--- config.mk ---
export PLATFORM = asap7
export DESIGN_NAME = ex_muldiv_seq_flat
export DESIGN_NICKNAME = d
export VERILOG_FILES = /design/src/rtl/ex_muldiv_seq_if.sv /design/src/rtl/ex_muldiv_seq.sv /design/src/flat_wrapper.sv
export SDC_FILE = /design/constraint.sdc
export NUM_CORES = 1
export LEC_CHECK = 0
export BUFFER_PORTS_ARGS = -buffer_cell BUFx4_ASAP7_75t_R
export CORE_MARGIN = 2
export CORE_UTILIZATION = 35
export CORNER = BC
export CTS_CLUSTER_SIZE = 14
export DETAILED_ROUTE_END_ITERATION = 10
export SYNTH_ARGS = -nofsm -noshare
export SYNTH_HDL_FRONTEND = slang
export SYNTH_SLANG_ARGS = --single-unit
--- constraint.sdc ---
# times in ps, capacitances in fF
create_clock -name clk -period 1570 [get_ports clk]
set_clock_uncertainty 20 [all_clocks]
set_input_delay 314 -clock clk [delete_from_list [all_inputs] [get_ports clk]]
set_output_delay 314 -clock clk [all_outputs]
set_load 1 [all_outputs]
--- src/rtl/ex_muldiv_seq_if.sv ---
// ex_muldiv_seq_if
//   Bundle between the EX stage and the multi-cycle RV32M multiply/divide
//   sequencer.
//   master : pipeline side. Drives start/funct3/op_a/op_b/kill and receives
//            busy/stall_req/done/result.
//   slave  : sequencer side, with the opposite directions.
//   Signals:
//     start     valid M-extension op in EX
//     funct3    RV32M operation select
//     op_a/op_b forwarded rs1/rs2 values
//     kill      flush from branch/jump resolution
//     busy      op in flight
//     stall_req hold IF/ID/EX (combinational)
//     done      one-cycle result-valid pulse
//     result    result value, held between ops
interface ex_muldiv_seq_if #(
  parameter int WIDTH = 32
);
  logic             start;
  logic [2:0]       funct3;
  logic [WIDTH-1:0] op_a;
  logic [WIDTH-1:0] op_b;
  logic             kill;
  logic             busy;
  logic             stall_req;
  logic             done;
  logic [WIDTH-1:0] result;

  modport master (
    output start, funct3, op_a, op_b, kill,
    input  busy, stall_req, done, result
  );

  modport slave (
    input  start, funct3, op_a, op_b, kill,
    output busy, stall_req, done, result
  );
endinterface

--- src/rtl/ex_muldiv_seq.sv ---
// ex_muldiv_seq
//   Multi-cycle RV32M multiply/divide sequencer sitting beside the EX-stage
//   ALU. One op is accepted in IDLE. It then iterates a shift-add multiplier
//   or a restoring divider for WIDTH cycles in BUSY. The signed result is
//   registered on entry to DONE, where done pulses for one cycle.
//   Divide-by-zero and signed overflow go straight from IDLE to DONE.
//   Ports:
//     clk   rising-edge clock
//     rst   asynchronous, active-low reset
//     bus   ex_muldiv_seq_if.slave: start, funct3, op_a, op_b, kill in;
//           busy, stall_req, done, result out
//   Build option:
//     MULDIV_FAST_MUL_EN  when defined, MUL* use a single-cycle '*' and go
//                         IDLE -> DONE. Divide stays iterative in both builds.
module ex_muldiv_seq #(
  parameter int WIDTH = 32
) (
  input  logic           clk,
  input  logic           rst,
  ex_muldiv_seq_if.slave bus
);
  localparam int CNT_W = $clog2(WIDTH) + 1;

  typedef enum logic [1:0] {
    IDLE = 2'd0,
    BUSY = 2'd1,
    DONE = 2'd2
  } state_t;

  state_t             state_reg, state_next;
  logic [CNT_W-1:0]   cnt_reg, cnt_next;
  logic [2:0]         f3_reg, f3_next;
  logic               neg_reg, neg_next;
  // Multiply: {partial product high, multiplier/low product}.
  // Divide:   {remainder, dividend shifting into quotient}.
  logic [2*WIDTH-1:0] acc_reg, acc_next;
  // Multiplicand magnitude for multiply, divisor magnitude for divide.
  logic [WIDTH-1:0]   opnd_reg, opnd_next;
  logic [WIDTH-1:0]   result_reg, result_next;
  logic               done_reg, done_next;

  // ---------------- accept-time decode ----------------
  logic             is_div, a_signed, b_signed, a_neg, b_neg, neg_in;
  logic             div_zero, div_ovf;
  logic [WIDTH-1:0] a_mag, b_mag;

  always_comb begin
    is_div   = bus.funct3[2];
    // Signed treatment of op_a: MULH, MULHSU, DIV, REM. Of op_b: MULH, DIV, REM.
    // MUL is taken as unsigned: its low half is sign-agnostic.
    a_signed = (bus.funct3 == 3'b001) || (bus.funct3 == 3'b010) ||
               (bus.funct3 == 3'b100) || (bus.funct3 == 3'b110);
    b_signed = (bus.funct3 == 3'b001) || (bus.funct3 == 3'b100) ||
               (bus.funct3 == 3'b110);
    a_neg    = a_signed && bus.op_a[WIDTH-1];
    b_neg    = b_signed && bus.op_b[WIDTH-1];
    a_mag    = a_neg ? -bus.op_a : bus.op_a;
    b_mag    = b_neg ? -bus.op_b : bus.op_b;
    // A single flag is enough: only one of quotient/remainder is returned.
    case (bus.funct3)
      3'b001:  neg_in = a_neg ^ b_neg;  // MULH
      3'b010:  neg_in = a_neg;          // MULHSU
      3'b100:  neg_in = a_neg ^ b_neg;  // DIV quotient
      3'b110:  neg_in = a_neg;          // REM follows dividend
      default: neg_in = 1'b0;
    endcase
    div_zero = is_div && (bus.op_b == '0);
    div_ovf  = is_div && !bus.funct3[0] &&
               (bus.op_a == {1'b1, {(WIDTH-1){1'b0}}}) && (bus.op_b == '1);
  end

`ifdef MULDIV_FAST_MUL_EN
  logic signed [WIDTH:0]     fast_a, fast_b;
  logic signed [2*WIDTH+1:0] fast_prod;
  logic [WIDTH-1:0]          fast_res;

  always_comb begin
    fast_a    = {a_signed && bus.op_a[WIDTH-1], bus.op_a};
    fast_b    = {b_signed && bus.op_b[WIDTH-1], bus.op_b};
    fast_prod = fast_a * fast_b;
    fast_res  = (bus.funct3 == 3'b000) ? fast_prod[WIDTH-1:0]
                                       : fast_prod[2*WIDTH-1:WIDTH];
  end
`endif

  // ---------------- one iteration ----------------
  logic [WIDTH:0]     add_sum, rem_sh, diff;
  logic [2*WIDTH-1:0] step_acc;

  always_comb begin
    add_sum = {1'b0, acc_reg[2*WIDTH-1:WIDTH]} + {1'b0, opnd_reg};
    rem_sh  = {acc_reg[2*WIDTH-1:WIDTH], acc_reg[WIDTH-1]};
    diff    = rem_sh - {1'b0, opnd_reg};
    if (f3_reg[2]) begin
      // Restoring step: keep the shifted remainder when the trial went negative.
      if (diff[WIDTH])
        step_acc = {rem_sh[WIDTH-1:0], acc_reg[WIDTH-2:0], 1'b0};
      else
        step_acc = {diff[WIDTH-1:0], acc_reg[WIDTH-2:0], 1'b1};
    end else begin
      // Shift-add step: add_sum carries one extra bit, absorbed by the shift.
      if (acc_reg[0])
        step_acc = {add_sum, acc_reg[WIDTH-1:1]};
      else
        step_acc = {1'b0, acc_reg[2*WIDTH-1:1]};
    end
  end

  // Sign fix and half/part select on the final accumulator.
  function automatic logic [WIDTH-1:0] finish_res(input logic [2:0] f3,
                                                  input logic neg,
                                                  input logic [2*WIDTH-1:0] acc);
    logic [2*WIDTH-1:0] prod;
    logic [WIDTH-1:0]   part;
    if (f3[2]) begin
      part = f3[1] ? acc[2*WIDTH-1:WIDTH] : acc[WIDTH-1:0];
      finish_res = neg ? -part : part;
    end else begin
      prod = neg ? -acc : acc;
      finish_res = (f3 == 3'b000) ? prod[WIDTH-1:0] : prod[2*WIDTH-1:WIDTH];
    end
  endfunction

  // ---------------- next state ----------------
  always_comb begin
    state_next  = state_reg;
    cnt_next    = cnt_reg;
    f3_next     = f3_reg;
    neg_next    = neg_reg;
    acc_next    = acc_reg;
    opnd_next   = opnd_reg;
    result_next = result_reg;
    done_next   = 1'b0;

    case (state_reg)
      IDLE: begin
        if (bus.start && !bus.kill) begin
          f3_next   = bus.funct3;
          neg_next  = neg_in;
          cnt_next  = CNT_W'(WIDTH);
          opnd_next = is_div ? b_mag : a_mag;
          acc_next  = {{WIDTH{1'b0}}, (is_div ? a_mag : b_mag)};
          if (div_zero) begin
            state_next  = DONE;
            done_next   = 1'b1;
            result_next = bus.funct3[1] ? bus.op_a : '1;
          end else if (div_ovf) begin
            state_next  = DONE;
            done_next   = 1'b1;
            result_next = bus.funct3[1] ? '0 : {1'b1, {(WIDTH-1){1'b0}}};
          end
`ifdef MULDIV_FAST_MUL_EN
          else if (!is_div) begin
            state_next  = DONE;
            done_next   = 1'b1;
            result_next = fast_res;
          end
`endif
          else begin
            state_next = BUSY;
          end
        end
      end
      BUSY: begin
        acc_next = step_acc;
        cnt_next = cnt_reg - 1'b1;
        // Result is registered on the last iteration so it is valid with done.
        if (cnt_reg == CNT_W'(1)) begin
          state_next  = DONE;
          done_next   = 1'b1;
          result_next = finish_res(f3_reg, neg_reg, step_acc);
        end
      end
      DONE:    state_next = IDLE;
      default: state_next = IDLE;
    endcase

    // Flush wins over everything: abandon the op and leave result alone.
    if (bus.kill) begin
      state_next  = IDLE;
      cnt_next    = '0;
      done_next   = 1'b0;
      result_next = result_reg;
    end
  end

  always_ff @(posedge clk or negedge rst) begin
    if (!rst) begin
      state_reg  <= IDLE;
      cnt_reg    <= '0;
      f3_reg     <= '0;
      neg_reg    <= 1'b0;
      acc_reg    <= '0;
      opnd_reg   <= '0;
      result_reg <= '0;
      done_reg   <= 1'b0;
    end else begin
      state_reg  <= state_next;
      cnt_reg    <= cnt_next;
      f3_reg     <= f3_next;
      neg_reg    <= neg_next;
      acc_reg    <= acc_next;
      opnd_reg   <= opnd_next;
      result_reg <= result_next;
      done_reg   <= done_next;
    end
  end

  assign bus.busy      = (state_reg == BUSY);
  assign bus.stall_req = ((state_reg == IDLE) && bus.start && !bus.kill) ||
                         (state_reg == BUSY);
  assign bus.done      = done_reg;
  assign bus.result    = result_reg;
endmodule
--- src/flat_wrapper.sv ---
// flat-port wrapper written by rule: the top's interface ports become plain ports
module ex_muldiv_seq_flat 
#(
  parameter int WIDTH = 32
)
  (clk, rst, bus_start, bus_funct3, bus_op_a, bus_op_b, bus_kill, bus_busy, bus_stall_req, bus_done, bus_result);
  ex_muldiv_seq_if #(.WIDTH(WIDTH)) bus_i ();
  input  logic clk;
  input  logic rst;
  input wire logic [$bits(bus_i.start)-1:0] bus_start;
  input wire logic [$bits(bus_i.funct3)-1:0] bus_funct3;
  input wire logic [$bits(bus_i.op_a)-1:0] bus_op_a;
  input wire logic [$bits(bus_i.op_b)-1:0] bus_op_b;
  input wire logic [$bits(bus_i.kill)-1:0] bus_kill;
  output wire logic [$bits(bus_i.busy)-1:0] bus_busy;
  output wire logic [$bits(bus_i.stall_req)-1:0] bus_stall_req;
  output wire logic [$bits(bus_i.done)-1:0] bus_done;
  output wire logic [$bits(bus_i.result)-1:0] bus_result;
  assign bus_i.start = bus_start;
  assign bus_i.funct3 = bus_funct3;
  assign bus_i.op_a = bus_op_a;
  assign bus_i.op_b = bus_op_b;
  assign bus_i.kill = bus_kill;
  assign bus_busy = bus_i.busy;
  assign bus_stall_req = bus_i.stall_req;
  assign bus_done = bus_i.done;
  assign bus_result = bus_i.result;
  ex_muldiv_seq #(.WIDTH(WIDTH)) u_core (.clk(clk), .rst(rst), .bus(bus_i));
endmodule
==> results of run 1 <==
-- through the flow --
step	total power, W	cell area (sq um)	instances	util
6_report	0.00192	337	3015	0.377
5_1_grt	0.00196	337	3015	0.377
4_1_cts	0.00189	337	3015	0.377
3_5_place_dp	0.00170	328	2983	0.368
3_3_place_gp	0.00169	328	2982	0.368
2_1_floorplan	0.00150	324	2802	-
-- critical path, cell delays in order --
cell	delay (ps)
BUFx4_ASAP7_75t_R	16
NAND2x1_ASAP7_75t_R	8
OR3x1_ASAP7_75t_R	22
BUFx3_ASAP7_75t_R	33
AND2x2_ASAP7_75t_R	48
INVx2_ASAP7_75t_R	50
BUFx4_ASAP7_75t_R	34
-- cells in the final DEF (no fill, tap or decap), drive strengths merged, types with 6 or more instances in the layout --
master / n
OAI21: 71
NAND3: 17
AO21: 220
NAND2: 198
OR5: 16
INV: 154
OA31: 16
NOR2: 81
OAI22: 45
AND5: 33
TIEHI: 141
OA211: 102
AO221: 50
OR4: 59
AOI21: 49
AND4: 87
OA21: 108
OR3: 107
BUF: 142
AND2: 216
AOI211: 30
OR2: 76
AO32: 50
AO31: 15
AO211: 11
DFFASRHQN: 141
OA222: 13
XNOR2: 155
XOR2: 93
AO22: 21
MAJ: 28
NOR3: 12
OA22: 12
AOI221: 6
AND3: 147
-- path summary, 6_finish.rpt --
kind | from | endpoint | slack [ps] | cells past startpoint
min reg2reg | u_core.bus.result[6]$_DFFE_PN0P_ | u_core.bus.result[6]$_DFFE_PN0P_ | 20 | 1
max | bus_start | bus_stall_req | 681 | 7
min | u_core.bus.result[6]$_DFFE_PN0P_ | u_core.bus.result[6]$_DFFE_PN0P_ | 20 | 1
max reg2reg | u_core.opnd_reg[0]$_DFFE_PN0P_ | u_core.bus.result[31]$_DFFE_PN0P_ | 862 | 18
max in group asynchronous | rst | u_core.opnd_reg[20]$_DFFE_PN0P_ | 1129 | 2
min in group asynchronous | rst | u_core.opnd_reg[31]$_DFFE_PN0P_ | 252 | 1
-- routing by layer --
layer / global-route usage / wire [um]
M2: 0.240 / 3740
M3: 0.221 / 5330
M4: 0.0344 / 1390
M5: 0.0226 / 307
M6: 0 / 10
M7: 0 / 0
-- cells by family after synthesis --
kind of cell | count (synthesis) | share of synthesized area
buf+inv | 364 | 0.0708
simple gates | 1049 | 0.307
xor+xnor | 248 | 0.125
flops | 141 | 0.168
other cells | 1 | 0.000138
fa+ha+maj | 30 | 0.0129
compound gates | 829 | 0.316
-- area by class of cell --
cell class	instances	area [sq um]	share of cell area
Tie cell	141	6.17	0.0183
Multi-Input combinational cell	2156	242	0.718
Timing Repair Buffer	123	12.6	0.0374
Sequential cell	141	53.5	0.159
Clock inverter	13	2.43	0.00724
Inverter	146	6.49	0.0193
Clock buffer	19	5.77	0.0172
Tap cell	276	8.05	0.0239
-- power groups by stage --
stage                     combinational (W)  sequential, W  clock, W
after detailed placement            0.00140       0.000293         0
after global routing                0.00146       0.000296  0.000197
final                               0.00143       0.000292  0.000191
after floorplan                     0.00128       0.000221         0
after CTS                           0.00141       0.000290  0.000191
after global placement              0.00139       0.000291         0
==> out/qor.yml, run 1 <==
detailed_routing:
  wl_per_cell_um: 3.58
  drc: 0
  dr.first_iter.drc_count: 714
  dr.pass1.iters: 4
  routed_via_density: 9.34
  antenna_violating_nets_left: 0
  drt_wl_total_um: 10800
  route.vias.total: 28200
logic_synthesis:
  synth_commonest_cells: "AO21x1_ASAP7_75t_R (220), AND2x2_ASAP7_75t_R (216), BUFx2_ASAP7_75t_R (214), NAND2x1_ASAP7_75t_R (198), XNOR2x2_ASAP7_75t_R (155)"
  synth_cells: 2662
  yosysUniqueCellTypes: 44
  netlist_top_cells_area: "DFFASRHQNx1_ASAP7_75t_R (17%), XNOR2x2_ASAP7_75t_R (7.8%), AO21x1_ASAP7_75t_R (6.1%), AND2x2_ASAP7_75t_R (6.0%), NAND2x1_ASAP7_75t_R (5.5%)"
  mapped_cell_area_sq_um: 317
  syn_area_per_cell_sq_um: 0.119
  synth_flop_cell: "DFFASRHQNx1_ASAP7_75t_R"
  synth-async-reset-ratio: 1.00
  ys_seq_elements: 141
  number_of_warnings_reported_in_the_yosys_synthesis_log: 1
  synth_largest_type_area_fraction: 0.168
  synth_top_area_cell: "DFFASRHQNx1_ASAP7_75t_R"
  post-synth-top-count-cell: "AO21x1_ASAP7_75t_R"
  ys_seq_area_frac: 0.168
timing:
  slew_headroom: -0.316
  hold_viol_final: 0
  final_max_slew_viol_count: 79
  period_needed_ps: 889
  layout_setup_ws_ps: 681
  clock.fmax_mhz: 1130
  fin_setup_tns_ps: 0
  finalSetupViolCount: 0
  whs_ps: 19.5
  timing.final.crit_share: 0.566
  worstMarginPinSlew_ps: 421
  rsz0062_at_grt: "no"
global_routing:
  tot_gr_track_use: 0.107
  first_pass_grt_wire_length_um: 15200
  grt-ovfl-total: 0
  first_global_vias: 23600
  largest_net_degree_at_the_start_of_global_routing: 107
clocking:
  cts_bufs_inserted: 17
  later_pin_clock_latency_in_the_skew_report_ps: 64
  tritoncts: "built"
  htree_levels: 4
  max-clock-path-buffers: 2
  cts_sink_count: 141
  cts_hold_buf: 0
  cts.reportedPaths.clkPinSlew_ps: 12
  root_buffer: "BUFx8_ASAP7_75t_R"
  ctsResizeCount: 0
  postCtsSetupRepairBufs: 0
finish:
  layout.filler_cells: 4249
  largest_reg_flops: 64
  synthToLayoutAreaGrowth_pct: 6.00
  finalNetCount: 2799
  antenna_cells_inserted: 0
  drive_gt1_frac: 0.368
floorplanning:
  io-pin-count: 106
  die_h_um: 34.1
  die-width_um: 34.1
  floorplan.die_area_sq_um: 1160
  core-area_sq_um: 892
  fp-row-count: 110
  initial_core_util: 0.356
outcome:
  outcome: "finished, violations left"
  violations: "slew limit"
pwr:
  power.share.combinational: 0.748
  cell_internal_pwr_w: 0.000988
  net-switching-power_w: 0.000929
  share_seq_of_total_power: 0.152
  switching_share: 0.484
  power.static_leakage_nw: 213
  clkPwrFrac: 0.099
  peakVddDrop_mv: 1.43
  power_density_nw_per_um2: 5700
worst_hold_path:
  timing.hold.worst.class: "flip-flop to flip-flop"
place:
  detailedPlace.worstSlack_ps: 689
  hpwl_reported_at_the_end_of_detailed_placement_um: 8400
  gpl.final_weighted_congestion: 0.633
  io_buffer_count: 105
worst_setup_path:
  timing_worst_setup_path_type: "input port to primary output"
  crit_path_max_fanout: 39
  crit_path_end_kind: "primary output"
  worst_ep_required_time_ps: 1236
  setup.worst_path.start_class: "input port"
  crit_arrival_ps: 555
flow_run:
  maxCapViolations: 0
No activity file was read; power rests on OpenSTA's default activity.
==> inputs of run 2 (changes only) <==
Clock period 1570 ps to 928 ps, I/O delays scaled along.
==> out/qor.yml, run 2 (same netlist as run 1, synthesis figures left out) <==
worst_setup_path:
  worst_ep_required_time_ps: 959
  timing_worst_setup_path_type: "flip-flop to flip-flop"
  crit_buf_inv: 2
  crit_path_end_kind: "flip-flop"
  crit_chain: "INVx1, AND2x2, FAx1, MAJx2, MAJx2, AO221x1, AO21x1, AO21x1, BUFx3, OA211x2, NAND2x1, AOI211x1, AND4x1, AO21x1, XOR2x2, AOI211x1, OAI22x1"
  setup.worst_path.start_class: "flip-flop"
  worst_path_largest_cell_delay_ps: 63
  crit_arrival_ps: 717
  cpMaxStageDelayCell: "AO21x1_ASAP7_75t_R"
  crit_path_max_fanout: 23
  timing.critical_path.mode_cell: "AO21x1_ASAP7_75t_R"
  crit_family: "compound AO/OA/AOI/OAI gates"
finish:
  antenna_cells_inserted: 0
  cell_area_after_layout_sq_um: 336
  finalNetCount: 2802
  drive_gt1_frac: 0.369
  synthToLayoutAreaGrowth_pct: 5.92
  layout_common_cells: "AO21x1_ASAP7_75t_R (220), AND2x2_ASAP7_75t_R (216), NAND2x1_ASAP7_75t_R (197)"
  final_util: 0.377
  largest_reg_flops: 64
  layout_commonest_cell: "AO21x1_ASAP7_75t_R"
detailed_routing:
  routed_via_density: 9.36
  route.vias.total: 28300
  drc: 0
  wl_per_cell_um: 3.59
  antenna_violating_nets_left: 0
  dr.pass1.iters: 6
  drt_wl_total_um: 10800
  dr.first_iter.drc_count: 821
floorplanning:
  die_h_um: 34.1
  initial_core_util: 0.356
  fp-row-count: 110
  io-pin-count: 106
  floorplan.die_area_sq_um: 1160
  core-area_sq_um: 892
  die-width_um: 34.1
clocking:
  tritoncts: "built"
  htree_levels: 4
  postCtsSetupRepairBufs: 0
  cts_bufs_inserted: 17
  cts.reportedPaths.clkPinSlew_ps: 13
  max-clock-path-buffers: 2
  cts_hold_buf: 0
  root_buffer: "BUFx8_ASAP7_75t_R"
  ctsResizeCount: 0
  cts_sink_count: 141
  later_pin_clock_latency_in_the_skew_report_ps: 70
pwr:
  fin_total_pwr_w: 0.00322
  power.static_leakage_nw: 213
  power_density_nw_per_um2: 9580
  peakVddDrop_mv: 2.89
flow_run:
  maxCapViolations: 0
global_routing:
  largest_net_degree_at_the_start_of_global_routing: 107
  grt-ovfl-total: 0
  first_global_vias: 23700
  tot_gr_track_use: 0.107
  first_pass_grt_wire_length_um: 15200
timing:
  period_needed_ps: 686
  final_max_slew_viol_count: 0
  slew_headroom: 0.134
  worstMarginPinSlew_ps: 277
  hold_viol_final: 0
  clock.fmax_mhz: 1460
  timing.final.crit_share: 0.739
  finalSetupViolCount: 0
  fin_setup_tns_ps: 0
  rsz0062_at_grt: "no"
worst_hold_path:
  timing.hold.worst.class: "flip-flop to flip-flop"
place:
  hpwl_reported_at_the_end_of_detailed_placement_um: 8440
  detailed_place.area_sq_um: 329
  gpl.final_weighted_congestion: 0.648
  io_buffer_count: 105
outcome:
  outcome: "finished clean"
run 2: per-layer routing:
metal | up-vias | track usage | wire length [um]
M7 | - | 0 | 0
M6 | 0 | 0 | 0
M5 | 0 | 0.0246 | 332
M4 | 249 | 0.0402 | 1520
M3 | 2489 | 0.219 | 5300
M2 | 15800 | 0.238 | 3690
M1 | 9723 | - | -
run 2: per-stage QoR:
step | std cells | hold WS [ps] | worst slack (ps)
6_report | 3018 | 19.4 | 242
5_1_grt | 3018 | 20.8 | 222
4_1_cts | 3017 | 19.6 | 241
3_5_place_dp | 2985 | 19.4 | 191
3_3_place_gp | 2984 | 19.1 | 197
2_1_floorplan | 2802 | 16.9 | 269
run 2: final cells by class:
class | count | area, sq um
flip-flops and latches | 141 | 53.5
fillers | 4354 | 555
clock buffers | 19 | 5.55
tie cells | 141 | 6.17
inverters | 146 | 6.49
clock inverters | 13 | 1.91
repair buffers | 126 | 13.1
multi-input cells | 2156 | 242
well taps | 276 | 8.05
run 2: power by group:
| group | switching, W | internal (W) |
|---|---|---|
| clock | 0.000128 | 0.000184 |
| sequential | 0.000174 | 0.000321 |
| combinational | 0.00126 | 0.00115 |
run 2: final timing paths:
path | slack, ps | cells after the start | start | end
hold / removal | 19 | 1 | u_core.bus.result[6]$_DFFE_PN0P_ | u_core.bus.result[6]$_DFFE_PN0P_
max in group asynchronous | 659 | 2 | rst | u_core.opnd_reg[17]$_DFFE_PN0P_
min in group asynchronous | 107 | 1 | rst | u_core.cnt_reg[0]$_DFFE_PN0P_
setup / recovery | 242 | 17 | u_core.opnd_reg[0]$_DFFE_PN0P_ | u_core.bus.result[17]$_DFFE_PN0P_
hold reg to reg | 19 | 1 | u_core.bus.result[6]$_DFFE_PN0P_ | u_core.bus.result[6]$_DFFE_PN0P_
setup reg to reg | 242 | 17 | u_core.opnd_reg[0]$_DFFE_PN0P_ | u_core.bus.result[17]$_DFFE_PN0P_
